`src/rtl/cpu_sequencer.sv`:
```
// ---------------------------------------------------------------------------
// cpu_sequencer
//
// Multi-cycle control sequencer for the 16-bit CPU datapath. Each instruction
// walks FETCH -> DECODE -> EXECUTE -> (WRITEBACK) and then retires. The block
// drives the datapath strobes (RAM read, IR load, register-file read/write,
// PC advance/load), supports free-running (run) and single-step (step)
// operation, parks in HALT on a decoded HALT instruction and counts retired
// instructions.
//
// Parameters
//   FETCH_WAIT   RAM read latency in cycles (1..4)
//   CNT_W        width of the retired-instruction counter
//
// Ports
//   clk           system clock, rising edge
//   reset         asynchronous active-low reset
//   run           level: issue instructions back-to-back while high
//   step          one-cycle pulse: issue one instruction from IDLE when run=0
//   dec_writes    decoded instruction writes a register
//   dec_jump      decoded instruction is an unconditional jump
//   dec_branch    decoded instruction is a conditional branch
//   dec_halt      decoded instruction is HALT
//   branch_check  ALU branch condition, valid during EXECUTE
//   ram_read      RAM read strobe
//   ir_load       capture RAM output into the instruction register
//   reg_read      register-file read enable
//   reg_write     register-file write enable
//   pc_inc        advance PC by one
//   pc_load       load PC from the jump/branch target
//   halted        sequencer is in HALT
//   state         current state encoding (debug)
//   instr_count   number of retired instructions (wraps)
// ---------------------------------------------------------------------------
module cpu_sequencer #(
    parameter int FETCH_WAIT = 1,
    parameter int CNT_W      = 16
) (
    input  logic             clk,
    input  logic             reset,
    input  logic             run,
    input  logic             step,
    input  logic             dec_writes,
    input  logic             dec_jump,
    input  logic             dec_branch,
    input  logic             dec_halt,
    input  logic             branch_check,
    output logic             ram_read,
    output logic             ir_load,
    output logic             reg_read,
    output logic             reg_write,
    output logic             pc_inc,
    output logic             pc_load,
    output logic             halted,
    output logic [2:0]       state,
    output logic [CNT_W-1:0] instr_count
);

    typedef enum logic [2:0] {
        S_IDLE      = 3'd0,
        S_FETCH     = 3'd1,
        S_DECODE    = 3'd2,
        S_EXECUTE   = 3'd3,
        S_WRITEBACK = 3'd4,
        S_HALT      = 3'd5
    } state_t;

    // Wait counter only has to reach FETCH_WAIT-1, which is at most 3.
    localparam logic [1:0] WAIT_LAST = 2'(FETCH_WAIT - 1);

    state_t            state_q, state_d;
    logic [1:0]        wait_q, wait_d;
    logic              single_q, single_d;
    logic [CNT_W-1:0]  count_q;
    logic              retire;
    logic              last_fetch;
    logic              take_pc_load;

    assign last_fetch   = (wait_q == WAIT_LAST);
    // Jump wins over branch: a jump loads the PC regardless of the condition.
    assign take_pc_load = dec_jump | (dec_branch & branch_check);

    // -----------------------------------------------------------------------
    // Next-state and output decode
    // -----------------------------------------------------------------------
    always_comb begin
        // NOTE: every signal written here gets a default first, so no path
        // through the case can leave one unassigned and infer a latch.
        state_d   = state_q;
        wait_d    = wait_q;
        single_d  = single_q;
        retire    = 1'b0;
        ram_read  = 1'b0;
        ir_load   = 1'b0;
        reg_read  = 1'b0;
        reg_write = 1'b0;
        pc_inc    = 1'b0;
        pc_load   = 1'b0;
        halted    = 1'b0;

        case (state_q)
            S_IDLE: begin
                if (run) begin
                    state_d = S_FETCH;
                    wait_d  = '0;
                end else if (step) begin
                    state_d  = S_FETCH;
                    wait_d   = '0;
                    single_d = 1'b1;
                end
            end

            S_FETCH: begin
                ram_read = 1'b1;
                if (last_fetch) begin
                    ir_load = 1'b1;
                    state_d = S_DECODE;
                end else begin
                    wait_d = wait_q + 2'd1;
                end
            end

            S_DECODE: begin
                reg_read = 1'b1;
                state_d  = dec_halt ? S_HALT : S_EXECUTE;
            end

            S_EXECUTE: begin
                reg_read = 1'b1;
                pc_load  = take_pc_load;
                pc_inc   = ~take_pc_load;
                if (dec_writes) begin
                    state_d = S_WRITEBACK;
                end else begin
                    retire = 1'b1;
                end
            end

            S_WRITEBACK: begin
                reg_write = 1'b1;
                retire    = 1'b1;
            end

            S_HALT: begin
                // Only reset leaves HALT; run and step are deliberately ignored.
                halted = 1'b1;
            end

            default: begin
                // Unused encodings 6-7 fall back to IDLE on the next edge.
                state_d = S_IDLE;
            end
        endcase

        // A single-stepped instruction always ends in IDLE, even if run rose
        // meanwhile; IDLE then picks run up on the following cycle.
        if (retire) begin
            single_d = 1'b0;
            if (run && !single_q) begin
                state_d = S_FETCH;
                wait_d  = '0;
            end else begin
                state_d = S_IDLE;
            end
        end
    end

    // -----------------------------------------------------------------------
    // State registers
    // -----------------------------------------------------------------------
    // NOTE: sequential state uses non-blocking assignments so every register
    // samples the pre-edge values, independent of statement order.
    always_ff @(posedge clk or negedge reset) begin
        if (!reset) begin
            state_q  <= S_IDLE;
            wait_q   <= '0;
            single_q <= 1'b0;
            count_q  <= '0;
        end else begin
            state_q  <= state_d;
            wait_q   <= wait_d;
            single_q <= single_d;
            if (retire) begin
                count_q <= count_q + 1'b1;
            end
        end
    end

    assign state       = state_q;
    assign instr_count = count_q;

endmodule

```
`config.mk`:
```
export PLATFORM = ihp-sg13g2
export DESIGN_NAME = cpu_sequencer
export DESIGN_NICKNAME = d
export VERILOG_FILES = /design/src/rtl/cpu_sequencer.sv
export SDC_FILE = /design/constraint.sdc
export NUM_CORES = 1
export LEC_CHECK = 0
export ABC_AREA = 0
export BUFFER_PORTS_ARGS = -buffer_cell sg13g2_buf_2
export CORE_MARGIN = 25
export CORE_UTILIZATION = 37
export CTS_CLUSTER_SIZE = 5
export DETAILED_ROUTE_END_ITERATION = 10
export GPL_ROUTABILITY_DRIVEN = 1
export GPL_TIMING_DRIVEN = 0
export REMOVE_ABC_BUFFERS = 1
export SYNTH_ARGS = -nofsm -noshare
export SYNTH_HDL_FRONTEND = slang
export SYNTH_SLANG_ARGS = --single-unit
```
`constraint.sdc`:
```
create_clock -name clk -period 1.2 [get_ports clk]
set_input_delay 0 -clock clk [delete_from_list [all_inputs] [get_ports clk]]
set_output_delay 0 -clock clk [all_outputs]
set_load 0.03 [all_outputs]
```
# Yosys cells after proc, flatten, opt, wreduce, memory -nomap -nowiden
# Index checks and enable logic that the tools add are counted.
[word_totals] ff_bits=22 inputBits=9 out_inout_bits=26 word_cells=57
[classes] n_addsub=2 n_eq_ne=10 muxes=28 n_bitwise=3 n_reduce_logical=10
[ops] op="$mux 3" n=6
[ops] op="$add 16x1->16 const B" n=1
[ops] op="$pmux 3 s5" n=1
[ops] op="$mux 1" n=14
[ops] op="$mux 2" n=5
[ops] op="$eq 3x2->1 const B" n=2
[ops] op="$eq 3x3->1 const B" n=2
[ops] op="$ne 3x3->1 const B" n=2
[ops] op="$ne 2x1->1 const B" n=2
[ops] op="$ne 4x4->1 const B" n=1
[ops] op="$pmux 2 s2" n=1
[ops] op="$reduce_and 4->1" n=1
[ops] op="$reduce_bool 2->1" n=2
[ops] op="$reduce_or 2->1" n=2
[ops] op="$eq 3x1->1 const B" n=1
[ops] op="$logic_not 3->1" n=1
[ops] op="$reduce_and 3->1" n=1
[ops] op="$add 2x1->2 const B" n=1
[ops] op="$logic_not 2->1" n=1
[ops] op="$pmux 1 s2" n=1
[ops] op="$and 1x1->1" n=1
[ops] op="$logic_and 1x1->1" n=1
[ops] op="$logic_not 1->1" n=1
[ops] op="$not 1->1" n=1
[ops] op="$or 1x1->1" n=1

# Logic depth before layout (Yosys ltp)
# Gate-level depths: netlist of run 1.
[logic_depth] ltp_word=5 ltp_mapped=7 ltp_nobuf=4

# Least setup slack after synthesis of run 1
# OpenSTA, ideal clock, no wires.
[synth_timing] kind="reg-to-reg" start="reg state_q[1] (netlist: state[1])" end="reg count_q[12] (netlist: instr_count[12])" setup_ns=0.127 arrival_ns=1.074 required_time_ns=1.073 setup_slack_ns=-0.001 path_stages_with_launch=7 path_cell_list="dfrbpq_1 nor2b_2 a22oi_1 buf_4 buf_8 nor3_2 xnor2_1"
[synth_between] elab_chain_len=2 elab_cells_between_ends=3 cone_classes="eq/ne (2); mux (1)"
[synth_lines] item="start, declared" line_no="71" rtl="state_t state_q, state_d;"
[synth_lines] item="start signal, assigned" line_no="180" rtl="state_q <= state_d;"
[synth_lines] item="$eq 3x3->1 or $eq 3x2->1 (tied branches)" line_no="101" rtl="case (state_q)"
[synth_lines] item="$pmux 1 s2 *" line_no="101"
[synth_lines] item="end signal, assigned" line_no="184" rtl="count_q <= count_q + 1'b1;"
[synth_lines] item="end, declared" line_no="74" rtl="logic [CNT_W-1:0] count_q;"
# Every way passes the cells marked *; elsewhere a longest branch is shown, timed or not.
# A chain may end at the register's enable or synchronous reset.

# Final worst setup path of run 1
[layout_timing] start="reg state_q[2] (netlist: state[2])" end="reg count_q[14] (netlist: instr_count[14])"
# The elaborated chain is that of the path after synthesis.

==> results.sh, run 1 <==
export IMPL_status="completed"
export IMPL_firstDrtPassIters=4
export IMPL_yosysTopAreaCellShare_pct=50.7
export IMPL_hp_class="in2reg"
export IMPL_core_um2=5410
export IMPL_vias_per_cell=5.64
export IMPL_dp_slack_ns=-0.238
export IMPL_drtIter0Drc=29
export IMPL_vias=964
export IMPL_crit_chain="buf_4 > nor2b_2 > a22oi_1 > buf_1 > nor4_2 > xor2_1"
export IMPL_synthFlopType="dfrbpq_1"
export IMPL_diodes=0
export IMPL_antenna_left=0
export IMPL_crit_slowest_cell="dfrbpq_1"
export IMPL_p_leak_nw=186
export IMPL_synth_warnings=1
export IMPL_grt_pass1_vias=964
export IMPL_max_stage_delay_ns=0.19
export IMPL_end_kind="flip-flop"
export IMPL_io_buffers=34
export IMPL_grt_max_degree=9
export IMPL_start_util_pct=39.3
export IMPL_synth_most_common_cell="dfrbpq_1"
export IMPL_routabilityCongestion=0.555
export IMPL_grt_use_total_pct=3.64
export IMPL_grt_pass1_wl_um=6350
export IMPL_fillers=331
export IMPL_dr_wl_metal4_um=9
export IMPL_nNetsFinal=180
export IMPL_ctsHtreeMaxLevel=2
export IMPL_die_x_um=126
export IMPL_timing_final_ws_setup_ns=0.0830
export IMPL_synth_area_um2=2130
export IMPL_cp_data_arrival_time_ns=1.19
export IMPL_drv_fanout=0
export IMPL_tritoncts="built"
export IMPL_wl_um=4280
export IMPL_hold_buffers=0
export IMPL_syn_avg_cell_area_um2=18.3
export IMPL_rrSetupSlack_ns=0.08
export IMPL_max_freq_ghz=0.895
export IMPL_dieArea_um2=15800
export IMPL_power_density_nw_per_um2=956
export IMPL_netlist_instances=116
export IMPL_synth_top_cell_by_area="dfrbpq_1"
export IMPL_tightest_slew_ns=0.231
export IMPL_die_h_um=126
export IMPL_numCtsBuffers=5
export IMPL_final_setup_skew_ns=0.00324
export IMPL_num_io_pins=35
export IMPL_syn2layout_area_growth_pct=24.0
export IMPL_remaining_drc_errors=0
export IMPL_worstPathRequired_ns=1.27
export IMPL_clockBufferDepth=2
export IMPL_synth_distinct_cells=28
export IMPL_cap_violations=0
export IMPL_cts_sinks=22
export IMPL_drive_gt1_share_pct=35.1
export IMPL_wire_per_inst_um=25.1
export IMPL_grt_antenna_before_repair=0
export IMPL_synth_area_leaders="dfrbpq_1, xor2_1, nor4_2"
export IMPL_slew_violations=0
export IMPL_ir_drop_uv=5580
export IMPL_fin_crit_sh_pct=93.1
export IMPL_wl_metal2_um=2280
export IMPL_worst_setup_path_type="reg2reg"
export IMPL_synth_common_cells="dfrbpq_1, nor2_1, xor2_1"
export IMPL_setup_viol=0
export IMPL_tap_cells=0
export IMPL_dpl_hpwl_um=3420
export IMPL_finalCriticalPeriod_ns=1.12
export IMPL_hold_viol_final=0
export IMPL_clk_latency_ns=0.19
export IMPL_path_clk_slew_ns=0.04
export IMPL_metal3_length_um=1990
export IMPL_ys_ff_latch=22
export IMPL_cts_root_buf="buf_4"
export IMPL_synth_seq_area_share_pct=50.7
export IMPL_whs_ns=0.0109
export IMPL_start_kind="flip-flop"
export IMPL_crit_fanout=8
export IMPL_relSlewSlack_pct=90.8
export IMPL_grt_overflow_total=0
export IMPL_rows=19
## worst paths after layout
check,start,end,depth (start not counted)
min in group asynchronous,reset,instr_count[15],2
hold reg to reg,instr_count[15],instr_count[15],1
setup reg to reg,state[2],instr_count[14],6
setup / recovery,state[2],instr_count[14],6
hold / removal,step,state[0],3
max in group asynchronous,reset,state[0],3
## layout make-up
cell class | count | area (um^2) | area share, %
sequential | 22 | 1080 | 40.9
multi-input combinational | 81 | 936 | 35.5
timing repair buffer | 52 | 488 | 18.5
clock buffer | 5 | 72.6 | 2.75
inverter | 9 | 50.8 | 1.93
clock inverter | 2 | 10.9 | 0.413
## per-layer routing
metal / track usage [%] / part of all wire [%] / vias to the layer above
Metal1: - / - / 517
Metal2: 9.15 / 53 / 443
Metal3: 5.79 / 47 / 4
Metal4: 0 / 0.21 / 0
Metal5: 0 / 0 / -
## worst max-delay path, delay by kind of cell (launching register included)
| family | cells | cell delay [ns] |
|---|---|---|
| AOI/OAI and AO/OA | 1 | 0.12 |
| xor gates and xnor gates | 1 | 0.12 |
| buffers and inverters | 2 | 0.28 |
| DFF | 1 | 0.19 |
| and+or+nand+nor | 2 | 0.29 |
## per-stage QoR
step | TNS, ns | area, um^2 | cells | total power, mW | util, %
finish | 0 | 2640 | 171 | 2.52 | 48.7
global route | -0.00478 | 2640 | 171 | 2.66 | 48.7
CTS | 0 | 2560 | 164 | 2.49 | 47.3
detailed placement | -1.57 | 2440 | 157 | 2.14 | 45.1
global placement | -5.91 | 2360 | 146 | 2.08 | 43.6
floorplan | -4.50 | 2050 | 112 | 1.82 | -
## cells by family after synthesis
logic type	share of synthesized area, %
simple gates	26.3
xor+xnor	10.9
mux	0.853
compound gates	5.28
buf+inv	5.97
flops	50.7
## cells in the final DEF (no fill, tap or decap), drive strengths merged, types with 2 or more instances in the layout
| master | n |
|---|---|
| dfrbpq | 22 |
| xor2 | 10 |
| a21oi | 4 |
| nor4 | 4 |
| xnor2 | 6 |
| buf | 57 |
| nor2 | 10 |
| nand3b | 2 |
| inv | 11 |
| a22oi | 5 |
| nand2 | 6 |
| and2 | 5 |
| nor3 | 11 |
| nand3 | 2 |
| nor2b | 8 |
## state kept, by name, summed over array words and instances, names as in the netlist
name / count
instr_count: 16
single_q: 1
state: 3
wait_q: 2
## power by group
group / internal, mW / total (mW) / switching [mW]
sequential: 1.18 / 1.26 / 0.0817
clock: 0.158 / 0.316 / 0.157
combinational: 0.389 / 0.946 / 0.556
total: 1.72 / 2.52 / 0.795
## repair_timing
item                                    in CTS  in global routing
endpoints found under the setup margin      16                 11
setup buffers                                0                  7
resized for setup                           10                  4
pin swaps                                    0                  2
(Power assumes the default switching activity.)
==> run 2: changes to the inputs <==
--- a/config.mk
+++ b/config.mk
@@ -13,7 +13,6 @@
 export DETAILED_ROUTE_END_ITERATION = 10
 export GPL_ROUTABILITY_DRIVEN = 1
 export GPL_TIMING_DRIVEN = 0
-export REMOVE_ABC_BUFFERS = 1
 export SYNTH_ARGS = -nofsm -noshare
 export SYNTH_HDL_FRONTEND = slang
 export SYNTH_SLANG_ARGS = --single-unit
==> run 2 against run 1 <==
Effect of this change:
- clock power increased by 2%
- combinational power increased by 25%
- final area increased by 6.7%
- clock-buffer cell count unchanged
- critical path depth increased by 3
- clock skew increased by 0.0025 ns
- largest cell class unchanged
- worst setup slack got worse by 0.018 ns
==> results.sh, run 2 (synthesis results as in run 1) <==
export IMPL_status="completed"
export IMPL_num_io_pins=35
export IMPL_power_density_nw_per_um2=990
export IMPL_final_cell_area_um2=2810
export IMPL_fillers=324
export IMPL_die_x_um=126
export IMPL_endpoint="instr_count[8]"
export IMPL_cp_depth=9
export IMPL_p_leak_nw=179
export IMPL_syn_nets=125
export IMPL_utilization_pct=52.0
export IMPL_tritoncts="built"
export IMPL_hp_class="in2reg"
export IMPL_fin_crit_sh_pct=94.6
export IMPL_slew_violations=0
export IMPL_dieArea_um2=15800
export IMPL_final_common_cell="buf_2"
export IMPL_finalCriticalPeriod_ns=1.14
export IMPL_grt_max_degree=9
export IMPL_reg2reg_from="state[2]"
export IMPL_grt_pass1_vias=1067
export IMPL_drv_fanout=0
export IMPL_core_um2=5410
export IMPL_final_setup_tns_ns=0
export IMPL_worstPathRequired_ns=1.27
export IMPL_crit_buf_inv=5
export IMPL_whs_ns=0.0366
export IMPL_crit_chain="buf_8 > nor2b_2 > a22oi_1 > buf_4 > buf_16 > buf_8 > buf_16 > nor3_2 > xor2_1"
export IMPL_setup_viol=0
export IMPL_grt_use_total_pct=4.12
export IMPL_crit_slowest_cell="dfrbpq_2"
export IMPL_crit_fanout=8
export IMPL_nNetsFinal=185
export IMPL_place_inst=160
export IMPL_largest_reg_flops=16
export IMPL_relSlewSlack_pct=90.4
export IMPL_ir_drop_uv=10300
export IMPL_routabilityCongestion=0.559
export IMPL_rows=19
export IMPL_stdcell_count=176
export IMPL_tightest_slew_ns=0.242
export IMPL_r2r_cells=9
export IMPL_grt_pass1_wl_um=7090
export IMPL_cap_violations=0
export IMPL_path_clk_slew_ns=0.04
export IMPL_timing_final_ws_setup_ns=0.0648
export IMPL_end_kind="flip-flop"
export IMPL_cpLargestDelayFamily="buffers and inverters"
export IMPL_tap_cells=0
export IMPL_final_setup_skew_ns=0.00576
export IMPL_cp_data_arrival_time_ns=1.20
export IMPL_clk_latency_ns=0.19
export IMPL_numCtsBuffers=5
export IMPL_start_kind="flip-flop"
export IMPL_worst_setup_path_type="reg2reg"
export IMPL_syn2layout_area_growth_pct=32.3
export IMPL_wl_um=4600
export IMPL_startpoint="state[2]"
export IMPL_drive_gt1_share_pct=37.5
export IMPL_finalPower_mw=2.79
export IMPL_clockBufferDepth=2
export IMPL_grt_overflow_total=0
export IMPL_vias_per_cell=5.66
export IMPL_r2r_end="instr_count[8]"
export IMPL_dpl_cell_area_um2=2510
export IMPL_cts_sinks=22
export IMPL_cts_root_buf="buf_4"
export IMPL_die_h_um=126
export IMPL_vias=996
export IMPL_grt_antenna_before_repair=0
export IMPL_max_freq_ghz=0.881
export IMPL_remaining_drc_errors=0
export IMPL_diodes=0
export IMPL_final_cell_mix="buf_2, dfrbpq_1, buf_1"
export IMPL_hold_viol_final=0
export IMPL_rrSetupSlack_ns=0.06
export IMPL_start_util_pct=39.3
export IMPL_antenna_left=0
export IMPL_drtIter0Drc=75
export IMPL_dpl_hpwl_um=3590
export IMPL_max_stage_delay_ns=0.20
export IMPL_wire_per_inst_um=26.1
export IMPL_firstDrtPassIters=4
export IMPL_dp_slack_ns=-0.373
export IMPL_io_buffers=34
export IMPL_ctsHtreeMaxLevel=2
## run 2: cell types whose count changed in the layout (fill, tap and decap cells not counted), sizes merged
cell,change
dlygate4sd3,+1
buf,+4
## run 2: how the worst min path moves through the flow
stage	from	endpoint	slack [ns]	depth (start not counted)
after floorplan	reset	instr_count[0]	0.1	0
after global placement	step	state[0]	0.19	3
after detailed placement	step	state[0]	0.19	3
after CTS	dec_halt	state[1]	0.03	4
after global routing	dec_halt	state[1]	0.04	4
final	dec_halt	state[1]	0.04	4
## run 2: what timing repair did
action	in CTS	in global routing
resized for setup	14	11
pin swaps	2	4
hold buffers	1	0
cloned	0	0
setup endpoints to repair	19	9
hold endpoints to repair	1	0
setup buffers	2	7
## run 2: metal layers
metal	wire (um)	part of all wire, %	GRT usage (%)	up-vias
Metal1	-	-	-	532
Metal2	2480	54	10.5	448
Metal3	2050	45	6.47	16
Metal4	68	1.5	0	0
Metal5	0	0	0	-
## run 2: tightest hold or removal path: cells and delay by family
kind / cells / cell delay, ns
AOI/OAI and AO/OA: 1 / 0.07
and+or+nand+nor: 2 / 0.07
buffers and inverters: 1 / 0.06
## run 2: area by class of cell
class / count / area, um^2 / area share [%]
sequential: 22 / 1090 / 38.7
multi-input combinational: 81 / 922 / 32.8
timing repair buffer: 54 / 617 / 21.9
clock buffer: 5 / 72.6 / 2.58
buffer: 3 / 52.6 / 1.87
inverter: 9 / 50.8 / 1.81
clock inverter: 2 / 10.9 / 0.387
## run 2: power by group
part           total (mW)  internal (mW)  switching [mW]
Clock               0.323          0.159           0.164
Combinational        1.18          0.590           0.586
Sequential           1.29           1.19          0.0965
